$ cat config.mk
export PLATFORM = ihp-sg13g2
export DESIGN_NAME = issue_scoreboard
export DESIGN_NICKNAME = d
export VERILOG_FILES = /design/src/rtl/issue_scoreboard.sv
export SDC_FILE = /design/constraint.sdc
export NUM_CORES = 1
export LEC_CHECK = 0
export BUFFER_PORTS_ARGS = -buffer_cell sg13g2_buf_2
export CAP_MARGIN = 20
export CORE_ASPECT_RATIO = 1.2
export CORE_MARGIN = 20
export CORE_UTILIZATION = 31
export CTS_BUF_LIST = sg13g2_buf_8 sg13g2_buf_16
export DETAILED_ROUTE_END_ITERATION = 10
export GPL_TIMING_DRIVEN = 0
export PLACE_DENSITY = 0.58
export SETUP_SLACK_MARGIN = 0.02
export SYNTH_ARGS = -nofsm -noshare
export SYNTH_HDL_FRONTEND = slang
export SYNTH_SLANG_ARGS = --single-unit
$ cat constraint.sdc
create_clock -name i_sys_clk -period 3.8 [get_ports i_sys_clk]
set_input_delay 0.19 -clock i_sys_clk [delete_from_list [all_inputs] [get_ports i_sys_clk]]
set_output_delay 0.19 -clock i_sys_clk [all_outputs]
set_load 0.005 [all_outputs]
$ cat src/rtl/issue_scoreboard.sv
// Issue scoreboard: tracks in-flight GPR writers, stalls ID on RAW/WAW/limit hazards, drain handshake.
// Optional stall watchdog enabled by defining ISSUE_SCOREBOARD_WATCHDOG_EN.
module issue_scoreboard #(
  parameter int REG_ADDR_LEN    = 5,
  parameter int NUM_REGS        = 32,
  parameter int MAX_OUTSTANDING = 4,
  parameter int CNT_W           = 3,
  parameter int WATCHDOG_LIMIT  = 255
) (
  input  logic                    i_sys_clk,
  input  logic                    i_sys_rst,
  input  logic                    i_id_valid,
  output logic                    o_id_ready,
  input  logic [REG_ADDR_LEN-1:0] i_src_addr1,
  input  logic [REG_ADDR_LEN-1:0] i_src_addr2,
  input  logic                    i_src2_used,
  input  logic                    i_writeback_en,
  input  logic [REG_ADDR_LEN-1:0] i_dest_addr,
  input  logic                    i_flush,
  input  logic                    i_wb_valid,
  input  logic [REG_ADDR_LEN-1:0] i_wb_addr,
  input  logic                    i_drain_req,
  output logic                    o_drain_done,
  output logic                    o_issue,
  output logic                    o_stall,
  output logic [NUM_REGS-1:0]     o_pending,
  output logic [CNT_W-1:0]        o_outstanding,
  output logic                    o_wb_err,
  output logic                    o_watchdog
);

  typedef enum logic [1:0] {ST_RUN = 2'd0, ST_DRAIN = 2'd1, ST_DONE = 2'd2} state_e;

  state_e                state_q, state_d;
  logic [NUM_REGS-1:0]   pending_q, pending_d;
  logic [CNT_W-1:0]      outstanding_q, outstanding_d;
  logic                  wb_err_q, wb_err_d;

  logic [NUM_REGS-1:0]   wb_mask, set_mask, pend_bp;
  logic                  raw1, raw2, waw, lim;
  logic                  wb_clr, wb_bad, do_set;
  logic                  id_ready, issue, stall;

  always_comb begin
    wb_mask  = '0;
    set_mask = '0;
    if (i_wb_valid) wb_mask[i_wb_addr] = 1'b1;
    // A register retiring this cycle no longer blocks the instruction in ID.
    pend_bp = pending_q & ~wb_mask;

    raw1 = (i_src_addr1 != '0) && pend_bp[i_src_addr1];
    raw2 = i_src2_used && (i_src_addr2 != '0) && pend_bp[i_src_addr2];
    waw  = i_writeback_en && (i_dest_addr != '0) && pend_bp[i_dest_addr];

    wb_clr = i_wb_valid && (i_wb_addr != '0) && pending_q[i_wb_addr];
    wb_bad = i_wb_valid && (i_wb_addr != '0) && !pending_q[i_wb_addr];
    lim    = i_writeback_en && (i_dest_addr != '0) &&
             (outstanding_q == CNT_W'(MAX_OUTSTANDING)) && !wb_clr;

    id_ready = i_sys_rst && (state_q == ST_RUN) && !i_drain_req && !i_flush &&
               !(raw1 || raw2 || waw || lim);
    issue    = i_id_valid && id_ready;
    stall    = i_sys_rst && i_id_valid && !id_ready && !i_flush;

    do_set = issue && i_writeback_en && (i_dest_addr != '0);
    if (do_set) set_mask[i_dest_addr] = 1'b1;

    // Set is applied after clear so a same-register retire/reissue stays pending.
    pending_d     = (pending_q & ~wb_mask) | set_mask;
    outstanding_d = outstanding_q + CNT_W'(do_set) - CNT_W'(wb_clr);
    wb_err_d      = wb_err_q | wb_bad;

    state_d = state_q;
    case (state_q)
      ST_RUN:   if (i_drain_req) state_d = ST_DRAIN;
      ST_DRAIN: begin
        if (!i_drain_req)                state_d = ST_RUN;
        else if (outstanding_d == '0)    state_d = ST_DONE;
      end
      ST_DONE:  if (!i_drain_req) state_d = ST_RUN;
      default:  state_d = ST_RUN;
    endcase
  end

  always_ff @(posedge i_sys_clk) begin
    if (!i_sys_rst) begin
      state_q       <= ST_RUN;
      pending_q     <= '0;
      outstanding_q <= '0;
      wb_err_q      <= 1'b0;
    end else begin
      state_q       <= state_d;
      pending_q     <= pending_d;
      outstanding_q <= outstanding_d;
      wb_err_q      <= wb_err_d;
    end
  end

  assign o_id_ready    = id_ready;
  assign o_issue       = issue;
  assign o_stall       = stall;
  assign o_drain_done  = i_sys_rst && (state_q == ST_DONE);
  assign o_pending     = pending_q;
  assign o_outstanding = outstanding_q;
  assign o_wb_err      = wb_err_q;

`ifdef ISSUE_SCOREBOARD_WATCHDOG_EN
  localparam int WD_W = $clog2(WATCHDOG_LIMIT + 1);

  logic [WD_W-1:0] wd_cnt_q, wd_cnt_d;
  logic            watchdog_q, watchdog_d;

  always_comb begin
    wd_cnt_d = wd_cnt_q;
    if (issue)
      wd_cnt_d = '0;
    else if ((stall || state_q == ST_DRAIN) && (wd_cnt_q != WD_W'(WATCHDOG_LIMIT)))
      wd_cnt_d = wd_cnt_q + WD_W'(1);
    watchdog_d = watchdog_q | (wd_cnt_d == WD_W'(WATCHDOG_LIMIT));
  end

  always_ff @(posedge i_sys_clk) begin
    if (!i_sys_rst) begin
      wd_cnt_q   <= '0;
      watchdog_q <= 1'b0;
    end else begin
      wd_cnt_q   <= wd_cnt_d;
      watchdog_q <= watchdog_d;
    end
  end

  assign o_watchdog = watchdog_q;
`else
  logic unused_wd;
  assign unused_wd  = ^WATCHDOG_LIMIT;
  assign o_watchdog = 1'b0;
`endif

endmodule
# ---- Word-level counts from Yosys, hierarchy flattened
# Index checks and enable logic that the tools add are counted.
dict set report totals {
  reg_bits 38
  latch_bits 0
  ramBits 0
  mem_bits_ro 0
  inputBits 28
  output_inout_bits 41
  elab_cells 80
  n_memories 0
}
dict set report op_classes {
  n_addsub 2
  mul 0
  div 0
  magnitude_cmp 6
  n_eq_ne 6
  shifts 0
  muxes 19
  bitwise 4
  reduce_logical 39
}
# cell n
set ops {}
lappend ops {{2-to-1 mux 32 bit} 2}
lappend ops {{bitwise AND 32 bit} 1}
lappend ops {{inverter 32 bit} 1}
lappend ops {{bitwise OR 32 bit} 1}
lappend ops {{less-than comparator 5 x 6 -> 1 bit (second input constant)} 4}
lappend ops {{logical AND 1 bit} 23}
lappend ops {{binary-select mux 1 bit (select 5 bit)} 4}
lappend ops {{nonzero test 5 bit} 4}
lappend ops {{demux 1 bit (select 5 bit)} 2}
lappend ops {{>= comparator 5 x 1 -> 1 bit (second input constant)} 2}
lappend ops {{2-to-1 mux 2 bit} 4}
lappend ops {{zero test 1 bit} 6}
lappend ops {{2-to-1 mux 1 bit} 6}
lappend ops {{one-hot mux 2 bit (3 select lines)} 1}
lappend ops {{!= test 2 bit (second input constant)} 2}
lappend ops {{adder 3 x 1 -> 3 bit} 1}
lappend ops {{equality test 3 bit (second input constant)} 1}
lappend ops {{zero test 3 bit} 1}
lappend ops {{logical OR 1 bit} 3}
lappend ops {{!= test 3 bit (second input constant)} 1}
lappend ops {{AND reduction 3 bit} 1}
lappend ops {{subtractor 3 x 1 -> 3 bit} 1}
lappend ops {{equality test 2 x 1 -> 1 bit (second input constant)} 1}
lappend ops {{equality test 2 bit (second input constant)} 1}
lappend ops {{2 further kinds} 2}

# ---- Longest topological paths before layout
# Gate-level depths: netlist (run 1).
dict set report logic_depth {
  ltp_word 24
  mapped_depth 15
  mapped_depth_nobuf 10
}

# ---- Worst setup path after synthesis (run 1)
# Ideal clock, no wire load.
dict set report synth_timing {
  kind {input to register}
  startpoint {in i_wb_addr[0]}
  endpoint {reg outstanding_q[2], in the netlist o_outstanding[2]}
  setup_time_ns 0.118
  arrival_ns 1.864
  slack_ns 1.818
  cell_stages 14
  n_path_buf 4
  path_cell_list {buf_16 > buf_8 > nor2b_2 > buf_8 > nand3_1 > and2_1 > mux4_1 > a221oi_1 > nand3_1 > nor3_2 > and4_2 > buf_16 > mux2_1 > mux2_1}
}
dict set report synth_between {
  elab_chain_cells 20
  word_cells_on_any_way 34
  classes_between {2 x add/sub; 2 x order compare; 11 x mux; 2 x bitwise; 17 x reduce/logical}
}
# element line_no
set synth_lines {}
lappend synth_lines {{start, declared} 21} ;# input logic [REG_ADDR_LEN-1:0] i_wb_addr,
lappend synth_lines {{less-than comparator 5 x 6 -> 1 bit (not written as such) / >= comparator 5 x 1 -> 1 bit (equally long branches)} 47} ;# if (i_wb_valid) wb_mask[i_wb_addr] = 1'b1;
lappend synth_lines {{logical AND 1 bit (not written as such)} 47}
lappend synth_lines {{2-to-1 mux 1 bit (not written as such)} 47}
lappend synth_lines {{demux 1 bit (select 5 bit)} 47}
lappend synth_lines {{2-to-1 mux 32 bit} 47}
lappend synth_lines {{inverter 32 bit} 49} ;# pend_bp = pending_q & ~wb_mask;
lappend synth_lines {{bitwise AND 32 bit} 49}
lappend synth_lines {{binary-select mux 1 bit (select 5 bit) (on tied branches)} {51, 52}}
lappend synth_lines {{2-to-1 mux 1 bit (on tied branches)} {51, 52}}
lappend synth_lines {{logical AND 1 bit (on tied branches)} {51, 52}}
lappend synth_lines {{logical OR 1 bit (3 in series)} 61} ;# !(raw1 || raw2 || waw || lim);
lappend synth_lines {{zero test 1 bit} 61}
lappend synth_lines {{logical AND 1 bit} 60} ;# id_ready = i_sys_rst && (state_q == ST_RUN) && !i_drain_req && !i_flush &&
lappend synth_lines {{logical AND 1 bit} 62} ;# issue = i_id_valid && id_ready;
lappend synth_lines {{logical AND 1 bit (2 in series)} 65} ;# do_set = issue && i_writeback_en && (i_dest_addr != '0);
lappend synth_lines {{adder 3 x 1 -> 3 bit} 70} ;# outstanding_d = outstanding_q + CNT_W'(do_set) - CNT_W'(wb_clr);
lappend synth_lines {{subtractor 3 x 1 -> 3 bit (*)} 70}
lappend synth_lines {{end signal, assigned} 94} ;# outstanding_q <= outstanding_d;
lappend synth_lines {{end, declared} 36} ;# logic [CNT_W-1:0] outstanding_q, outstanding_d;
# Every way passes the cells marked *; elsewhere a longest branch is shown, timed or not. The select of a mux whose other input is x is not followed.
# A chain may end at the register's enable or synchronous reset.

# ---- Final worst setup path (run 1)
dict set report layout_timing {
  startpoint {in i_wb_addr[0]}
  endpoint {reg pending_q[24], in the netlist o_pending[24]}
}
dict set report layout_between {
  elab_chain_cells 20
  word_cells_on_any_way 34
  classes_between {2 x order compare; 12 x mux; 3 x bitwise; 17 x reduce/logical}
}
# element line_no
set layout_lines {}
lappend layout_lines {{less-than comparator 5 x 6 -> 1 bit (not written as such) / >= comparator 5 x 1 -> 1 bit (equally long branches)} 47}
lappend layout_lines {{logical AND 1 bit (not written as such)} 47}
lappend layout_lines {{2-to-1 mux 1 bit (not written as such)} 47}
lappend layout_lines {{demux 1 bit (select 5 bit)} 47}
lappend layout_lines {{2-to-1 mux 32 bit} 47}
lappend layout_lines {{inverter 32 bit} {49, 69}}
lappend layout_lines {{bitwise AND 32 bit} {49, 69}}
lappend layout_lines {{binary-select mux 1 bit (select 5 bit) (on tied branches)} {51, 52}}
lappend layout_lines {{2-to-1 mux 1 bit (on tied branches)} {51, 52}}
lappend layout_lines {{logical AND 1 bit (on tied branches)} {51, 52}}
lappend layout_lines {{logical OR 1 bit (3 in series)} 61}
lappend layout_lines {{zero test 1 bit} 61}
lappend layout_lines {{logical AND 1 bit} 60}
lappend layout_lines {{logical AND 1 bit} 62}
lappend layout_lines {{logical AND 1 bit (2 in series)} 65}
lappend layout_lines {{2-to-1 mux 32 bit} 66} ;# if (do_set) set_mask[i_dest_addr] = 1'b1;
lappend layout_lines {{bitwise OR 32 bit (*)} 69} ;# pending_d = (pending_q & ~wb_mask) | set_mask;
lappend layout_lines {{end signal, assigned} 93} ;# pending_q <= pending_d;
lappend layout_lines {{end, declared} 35} ;# logic [NUM_REGS-1:0] pending_q, pending_d;
# Marks and branches as above.

==> results of run 1 <==
## worst max-delay path, delay by kind of cell
| family | cells | cell delay (ps) |
|---|---|---|
| and+or+nand+nor | 5 | 900 |
| AOI/OAI and AO/OA | 3 | 510 |
| muxes | 1 | 270 |
| buffers and inverters | 8 | 1180 |
## cell usage after synthesis (all sizes together), types with 9 or more instances
library cell  number
nor3              10
o21ai             10
mux2              22
nor2b             28
nand2             41
buf               50
nor2              22
inv               17
nor4              11
and2              30
a221oi            15
nand3b             9
a21oi             59
nand2b            12
nand4             28
dfrbpq            38
nand3             79
## sequential cells by signal (all words and copies together), names as in the netlist
register	flops
o_outstanding	3
o_pending	32
o_wb_err	1
state_q	2
## layer usage
metal   up-vias  track usage
Metal1     2139            -
Metal2     2118        0.209
Metal3      342        0.127
Metal4       10      0.00532
Metal5        -            0
## placed cells by master (no fill, tap or decap), types with 12 or more instances in the layout
| cell type | instances |
|---|---|
| nand4_1 | 28 |
| buf_8 | 13 |
| dfrbpq_1 | 38 |
| nor2b_1 | 26 |
| nand2b_1 | 12 |
| tiehi | 38 |
| a21oi_1 | 59 |
| a221oi_1 | 15 |
| buf_1 | 52 |
| buf_2 | 63 |
| and2_1 | 30 |
| nand3_1 | 79 |
| nor2_1 | 20 |
| mux2_1 | 21 |
| inv_1 | 18 |
| nand2_1 | 41 |
## final timing paths
check                           slack (ps)                      from                        to  depth (start not counted)
worst max-delay path                   770              i_wb_addr[0]  o_pending[24]$_SDFF_PN0_                         17
worst min-delay path                   170                 i_sys_rst   o_pending[1]$_SDFF_PN0_                          3
worst min register to register         300       o_wb_err$_SDFF_PN0_       o_wb_err$_SDFF_PN0_                          2
worst max register to register        1320  o_pending[26]$_SDFF_PN0_  o_pending[24]$_SDFF_PN0_                         14
## logic make-up (layout without fill, tap and decap cells)
| group | Yosys count | in the layout |
|---|---|---|
| AND/OR/NAND/NOR | 289 | 289 |
| other | 2 | 39 |
| flip-flops | 38 | 38 |
| XOR/XNOR | 3 | 3 |
| buffers and inverters | 67 | 165 |
| AO/OA/AOI/OAI | 93 | 93 |
| multiplexers | 26 | 26 |
## layout make-up
type	count	area [um^2]
multi-input combinational	411	4250
sequential	38	1860
clock inverter	2	10.9
clock buffer	9	212
buffer	50	820
fill	1446	13500
tie	39	283
inverter	17	98.0
timing repair buffer	87	731
## metrics by stage
step / util / area (um^2)
floorplan: - / 7310
global placement: 0.358 / 7810
detailed placement: 0.369 / 8040
CTS: 0.379 / 8260
global route: 0.379 / 8260
finish: 0.379 / 8260
## power by group through the flow
stage / logic, mW / clock network, mW / registers (mW)
after floorplan: 0.116 / 0 / 0.557
after global placement: 0.156 / 0 / 0.558
after detailed placement: 0.167 / 0 / 0.558
after CTS: 0.168 / 0.298 / 0.553
after global routing: 0.184 / 0.315 / 0.554
final: 0.171 / 0.290 / 0.553
==> results_dict.tcl, run 1 <==
set metrics [dict create \
    p_sw_uw 214 \
    postCtsSetupRepairBufs 0 \
    wl_metal4_mm 2.22 \
    core_area_um2 21800 \
    synth_cells 518 \
    taps 0 \
    crit_required_ps 3820 \
    worstPathArrival_ps 3050 \
    dp_cells 642 \
    netlist.area_leader.share 0.264 \
    max_cap_violations 0 \
    clkPwrFrac 0.286 \
    critical_path.max_fanout 8 \
    layout.nets 681 \
    ys_types 38 \
    clock_sinks 38 \
    metal3_length_mm 9.67 \
    syn_to_final_growth_pct 17.4 \
    drc_errors 0 \
    grt_antenna_before_repair 0 \
    hold_buffers 0 \
    synth_simple_gate_area_share 0.384 \
    period_needed_ps 3030 \
    leakagePower_nw 881 \
    synth-warning-count 1 \
    critPathMostFrequentCell "buf_16" \
    instances_no_fill 653 \
    clockRootBuffer "buf_8" \
    fmax_mhz 330 \
    drt-pass1-iter-count 4 \
    gp_congestion 0.629 \
    skew_ps 4.02 \
    crit_chain "buf_16 > buf_1 > buf_16 > buf_1 > and4_2 > buf_4 > a21oi_1 > mux4_1 > a221oi_1 > nand3_1 > nor3_2 > and4_2 > buf_16 > buf_16 > buf_1 > nand3_1 > a21oi_1" \
    seqPwrFrac 0.545 \
    initial_core_util 0.323 \
    portBuffers 55 \
    synth_compound_area_frac 0.135 \
    synthesis.area_um2 7040 \
    insertion_delay_ps 180 \
    power_density_nw_per_um2 123 \
    die_w_um 178 \
    synth_xor_area_frac 0.00619 \
    intPower_uw 800 \
    finalSetupViolations 0 \
    hold_violations 0 \
    finalHoldWorstSlack_ps 167 \
    hpwl_mm 18.5 \
    cts_max_level 3 \
    drt_iter0_drc 353 \
    highest_layer "Metal5" \
    ctsResizeCount 0 \
    drv_fanout 0 \
    place_ws_ps 662 \
    clockBufferDepth 2 \
    gr-total-overflow 0 \
    rows 42 \
    viasPerCell 7.06 \
    slowest_stage "buf_1" \
    grt_use_total 0.0831 \
    rsz0062_at_grt "no" \
    min_path_type "primary input to register" \
    cts_buffers 9 \
    fin_crit_sh 0.797 \
    synth_comb_area_leader "simple AND/OR/NAND/NOR gates" \
    finalSetupTns_ps 0 \
    yosysTopAreaCell "dfrbpq_1" \
    io-pin-count 69 \
    yosysSeqAreaShare 0.264 \
    die-area_um2 36400 \
    path_clk_slew_ps 30 \
    ir_worst_vdd_uv 2220 \
    synth_area_per_cell_um2 13.6 \
    critical_path_class "primary input to register" \
    cts_tree "done" \
    slew_headroom 0.860 \
    fp.dieH_um 205 \
    muxShareOfSynthArea 0.0786 \
    synth-seq-cells 38 \
    share_comb_of_total_power 0.169 \
    crit_path_start_kind "primary input" \
    grt_pass1_wl_mm 32.8 \
    status "finished clean" \
    synth_area_leaders "dfrbpq_1, nand3_1, a21oi_1" \
    postRouteAntennaNets 0 \
    worst_slack_ps 772 \
    routedLengthmetal2_mm 10.4 \
    post_drt_wl_per_cell_um 34.2 \
    num_vias 4609 \
    finalWirelength_mm 22.3 \
    n_antenna_cell 0 \
    synth_ff_type "dfrbpq_1" \
    switching_share 0.211 \
    layout-drive-gt1-share 0.162 \
    p_total_mw 1.02 \
    max_stage_delay_ps 290 \
    grt_pass1_vias 4361 \
    worstMarginPinSlew_ps 350 \
    drv_slew 0 \
    grt_max_degree 9 \
    endpoint_kind "register" \
]
Note: power is estimated with default switching activity, not from simulation.
==> inputs of run 2 (changes only) <==
PLACE_DENSITY = 0.6   (was 0.58)
clock period = 2.6 ns   (was 3.8 ns; I/O delays follow)
==> results_dict.tcl, run 2 (synthesis gave the netlist of run 1 again) <==
set metrics [dict create \
    worstHoldStart "i_sys_rst" \
    critical_path.max_fanout 8 \
    critical_path_class "primary input to register" \
    post_drt_wl_per_cell_um 34.1 \
    grt_pass1_wl_mm 33.4 \
    grt_pass1_vias 4575 \
    grt_max_degree 9 \
    power_density_nw_per_um2 176 \
    layout-drive-gt1-share 0.176 \
    hpwl_mm 18.6 \
    gp_congestion 0.631 \
    min_path_type "primary input to register" \
    drt_iter0_drc 456 \
    syn_to_final_growth_pct 19.6 \
    stdcell_area_um2 8420 \
    cts_max_level 3 \
    p_total_mw 1.48 \
    grt_use_total 0.0840 \
    gr-total-overflow 0 \
    core_area_um2 21800 \
    worstMarginPinSlew_ps 313 \
    viasPerCell 7.13 \
    status "finished clean" \
    cts_tree "done" \
    finalHoldWorstSlack_ps 116 \
    insertion_delay_ps 180 \
    drv_slew 0 \
    io-pin-count 69 \
    skew_ps 2.83 \
    n_antenna_cell 0 \
    reg2reg_slack_ps 310 \
    reg2reg_depth 14 \
    finalSetupViolations 0 \
    hold_violations 0 \
    period_needed_ps 2470 \
    r2r_end "o_pending[24]$_SDFF_PN0_" \
    die-area_um2 36400 \
    ir_worst_vdd_uv 5590 \
    fin_crit_sh 0.949 \
    crit_required_ps 2640 \
    crit_path_start_kind "primary input" \
    metal3_length_mm 9.71 \
    endpoint_kind "register" \
    max_cap_violations 0 \
    grt_antenna_before_repair 0 \
    die_w_um 178 \
    num_vias 4767 \
    mostFrequentLayoutCells "nand3_1, buf_2, buf_1" \
    portBuffers 55 \
    initial_core_util 0.323 \
    fmax_mhz 405 \
    worstPathArrival_ps 2510 \
    hold_buffers 0 \
    clock_sinks 38 \
    final_common_cell "nand3_1" \
    drt-pass1-iter-count 5 \
    fp.dieH_um 205 \
    rsz0062_at_grt "no" \
    holdPathStages 3 \
    cts_buffers 9 \
    placed_area_um2 8040 \
    drv_fanout 0 \
    rows 42 \
    layout.nets 697 \
    wl_metal4_mm 2.92 \
    slew_headroom 0.875 \
    hold_end "o_pending[1]$_SDFF_PN0_" \
    postRouteAntennaNets 0 \
    r2r_start "o_pending[27]$_SDFF_PN0_" \
    path_clk_slew_ps 30 \
    taps 0 \
    drc_errors 0 \
    largest_reg_flops 32 \
    leakagePower_nw 873 \
    routedLengthmetal2_mm 10.1 \
    clockRootBuffer "buf_8" \
    finalWirelength_mm 22.8 \
    clockBufferDepth 2 \
]
==> run 2: cell types whose count changed in the layout (fill, tap and decap cells not counted) <==
| cell | before | now |
|---|---|---|
| buf_4 | 10 | 12 |
| a21oi_2 | 0 | 3 |
| buf_2 | 63 | 70 |
| buf_1 | 52 | 59 |
| a21oi_1 | 59 | 56 |
==> run 2: report_power, final <==
group          internal [mW]  switching (mW)
Combinational          0.113           0.140
Clock                  0.256           0.165
Sequential             0.803         0.00601
Total                   1.17           0.311
==> run 2: cell type report <==
type / count / area [um^2]
clock buffer: 9 / 212
clock inverter: 2 / 10.9
multi-input combinational: 411 / 4260
tie: 39 / 283
fill: 1442 / 13400
sequential: 38 / 1860
timing repair buffer: 103 / 875
buffer: 50 / 820
inverter: 17 / 98.0
==> run 2: worst max path at each step <==
stage,start,to,cells past startpoint
final,i_wb_addr[0],o_pending[24]$_SDFF_PN0_,17
after global routing,i_wb_addr[0],o_pending[15]$_SDFF_PN0_,17
after CTS,i_wb_addr[0],o_pending[24]$_SDFF_PN0_,17
after detailed placement,i_wb_addr[0],o_pending[24]$_SDFF_PN0_,17
after global placement,i_wb_addr[2],o_pending[24]$_SDFF_PN0_,14
after floorplan,i_wb_addr[0],o_outstanding[2]$_SDFF_PN0_,14
==> run 2: critical path, cell delays in order <==
cell	delay, ps
buf_16	60
buf_4	120
buf_16	90
buf_2	130
nor2_2	190
nand3_1	290
a22oi_1	180
a221oi_1	140
a21oi_1	120
a22oi_1	150
nor3_2	150
and4_2	240
buf_16	100
buf_16	70
buf_2	120
nand3_1	130
a21oi_2	110
==> run 2: repair_timing <==
item | in CTS | in global routing
gates cloned | 0 | 0
endpoints found under the setup margin | 34 | 27
setup buffers | 0 | 16
pin swaps | 0 | 8
resized for setup | 4 | 10
==> run 2: per-stage QoR <==
| stage | setup slack (ps) | util | setup TNS, ps | instances |
|---|---|---|---|---|
| after floorplan | 678 | - | 0 | 555 |
| after global placement | 288 | 0.358 | 0 | 610 |
| after detailed placement | -485 | 0.369 | -12340 | 642 |
| after CTS | 26.3 | 0.380 | 0 | 653 |
| after global routing | 25.7 | 0.386 | 0 | 669 |
| final | 132 | 0.386 | 0 | 669 |
==> run 2: routing by layer <==
metal,track usage,share of wire,vias up
Metal1,-,-,2169
Metal2,0.206,0.44,2180
Metal3,0.127,0.43,402
Metal4,0.0124,0.13,16
Metal5,0.000293,0.0031,-
==> inputs of run 3 (changes only) <==
BUFFER_PORTS_ARGS = unset   (was -buffer_cell sg13g2_buf_2)
DONT_BUFFER_PORTS = 1   (was unset)
PLACE_DENSITY = 0.56   (was 0.6)
==> results_dict.tcl, run 3 (synthesis gave the netlist of run 1 again) <==
set metrics [dict create \
    io-pin-count 69 \
    status "finished clean" \
    critical_path.max_fanout 8 \
    cts_max_level 3 \
    final_common_cell "nand3_1" \
    p_sw_uw 306 \
    crit_path_start_kind "primary input" \
    layout.nets 643 \
    crit_chain "nor2b_1 > buf_4 > buf_1 > buf_2 > buf_1 > nand3_1 > a221oi_1 > nor4_1 > nor4_1 > o21ai_1 > nor3_2 > and4_2 > buf_16 > buf_16 > buf_2 > nand3_1 > a21oi_1" \
    finalHoldWorstSlack_ps 50.3 \
    insertion_delay_ps 180 \
    rows 42 \
    finalSetupViolations 0 \
    grt_pass1_vias 4207 \
    cts_tree "done" \
    share_comb_of_total_power 0.161 \
    period_needed_ps 2500 \
    hpwl_mm 18.7 \
    critPathTopFamily "simple AND/OR/NAND/NOR gates" \
    critical_path_class "primary input to register" \
    min_path_type "primary input to register" \
    reg2reg_slack_ps 200 \
    largest_reg_flops 32 \
    crit_required_ps 2610 \
    fmax_mhz 400 \
    drv_slew 0 \
    slowest_stage "and4_2" \
    grt_max_degree 9 \
    syn_to_final_growth_pct 12.8 \
    leakagePower_nw 890 \
    drc_errors 0 \
    worstMarginPinSlew_ps 312 \
    max_stage_delay_ps 240 \
    dp_cells 587 \
    ir_worst_vdd_uv 6350 \
    instances_no_fill 615 \
    grt_antenna_before_repair 0 \
    mostFrequentLayoutCells "nand3_1, buf_1, a21oi_1" \
    seqPwrFrac 0.551 \
    grt_pass1_wl_mm 32.9 \
    drt_iter0_drc 415 \
    fin_crit_sh 0.962 \
    drv_fanout 0 \
    clkPwrFrac 0.288 \
    portBuffers 0 \
    path_clk_slew_ps 30 \
    fp.dieH_um 205 \
    worst_slack_ps 98.5 \
    slew_headroom 0.875 \
    cp_num_buf_inv 7 \
    finalWirelength_mm 22.9 \
    hold_violations 0 \
    skew_ps 5.76 \
    place_ws_ps -495 \
    viasPerCell 7.26 \
    core_area_um2 21800 \
    clockBufferDepth 2 \
    power_density_nw_per_um2 185 \
    grt_use_total 0.0843 \
    n_antenna_cell 0 \
    die_w_um 178 \
    die-area_um2 36400 \
    initial_core_util 0.323 \
    worstPathArrival_ps 2510 \
    gr-total-overflow 0 \
    clockRootBuffer "buf_8" \
    drt-pass1-iter-count 5 \
    intPower_mw 1.16 \
    hold_buffers 0 \
    max_cap_violations 0 \
    postRouteAntennaNets 0 \
    layout-drive-gt1-share 0.101 \
    endpoint_kind "register" \
    taps 0 \
    num_vias 4467 \
    switching_share 0.208 \
    rsz0062_at_grt "yes" \
    cts_buffers 9 \
    clock_sinks 38 \
    gp_congestion 0.632 \
    post_drt_wl_per_cell_um 37.2 \
]
-- run 3: cell type report --
type	count	area (um^2)
Clock inverter	2	10.9
Timing Repair Buffer	49	394
Fill cell	1483	13900
Sequential cell	38	1860
Clock buffer	9	212
Inverter	17	98.0
Buffer	50	820
Tie cell	39	283
Multi-Input combinational cell	411	4260
-- run 3: power by group through the flow --
| stage | clock (mW) | sequential [mW] | combinational, mW |
|---|---|---|---|
| 4_1_cts | 0.435 | 0.810 | 0.227 |
| 5_1_grt | 0.462 | 0.811 | 0.253 |
| 2_1_floorplan | 0 | 0.814 | 0.169 |
| 3_5_place_dp | 0 | 0.817 | 0.226 |
| 3_3_place_gp | 0 | 0.817 | 0.211 |
| 6_report | 0.423 | 0.810 | 0.236 |
-- run 3: timing repair --
item,4_1_cts,5_1_grt
cloned,0,0
resized for setup,5,3
setup buffers,1,16
pin swaps,1,8
setup endpoints to repair,34,24
-- run 3: routing by layer --
| layer | wire (um) | up-vias | track usage |
|---|---|---|---|
| Metal5 | 29 | - | 0 |
| Metal4 | 1870 | 10 | 0.0103 |
| Metal3 | 10100 | 293 | 0.131 |
| Metal2 | 10800 | 2097 | 0.205 |
| Metal1 | - | 2067 | - |
-- run 3: path summary, 6_finish.rpt --
kind,start,endpoint,cells past startpoint
setup / recovery,i_wb_valid,o_pending[24]$_SDFF_PN0_,17
hold / removal,i_drain_req,state_q[0]$_SDFFE_PN0P_,2
setup reg to reg,o_pending[1]$_SDFF_PN0_,o_pending[24]$_SDFF_PN0_,14
hold reg to reg,o_wb_err$_SDFF_PN0_,o_wb_err$_SDFF_PN0_,2
-- run 3: metrics by stage --
stage	setup TNS, ps	power, mW	utilization	cell area, um^2
floorplan	0	0.983	-	7310
global placement	0	1.03	0.335	7310
detailed placement	-12640	1.04	0.346	7540
CTS	0	1.47	0.357	7790
global route	0	1.53	0.364	7940
finish	0	1.47	0.364	7940
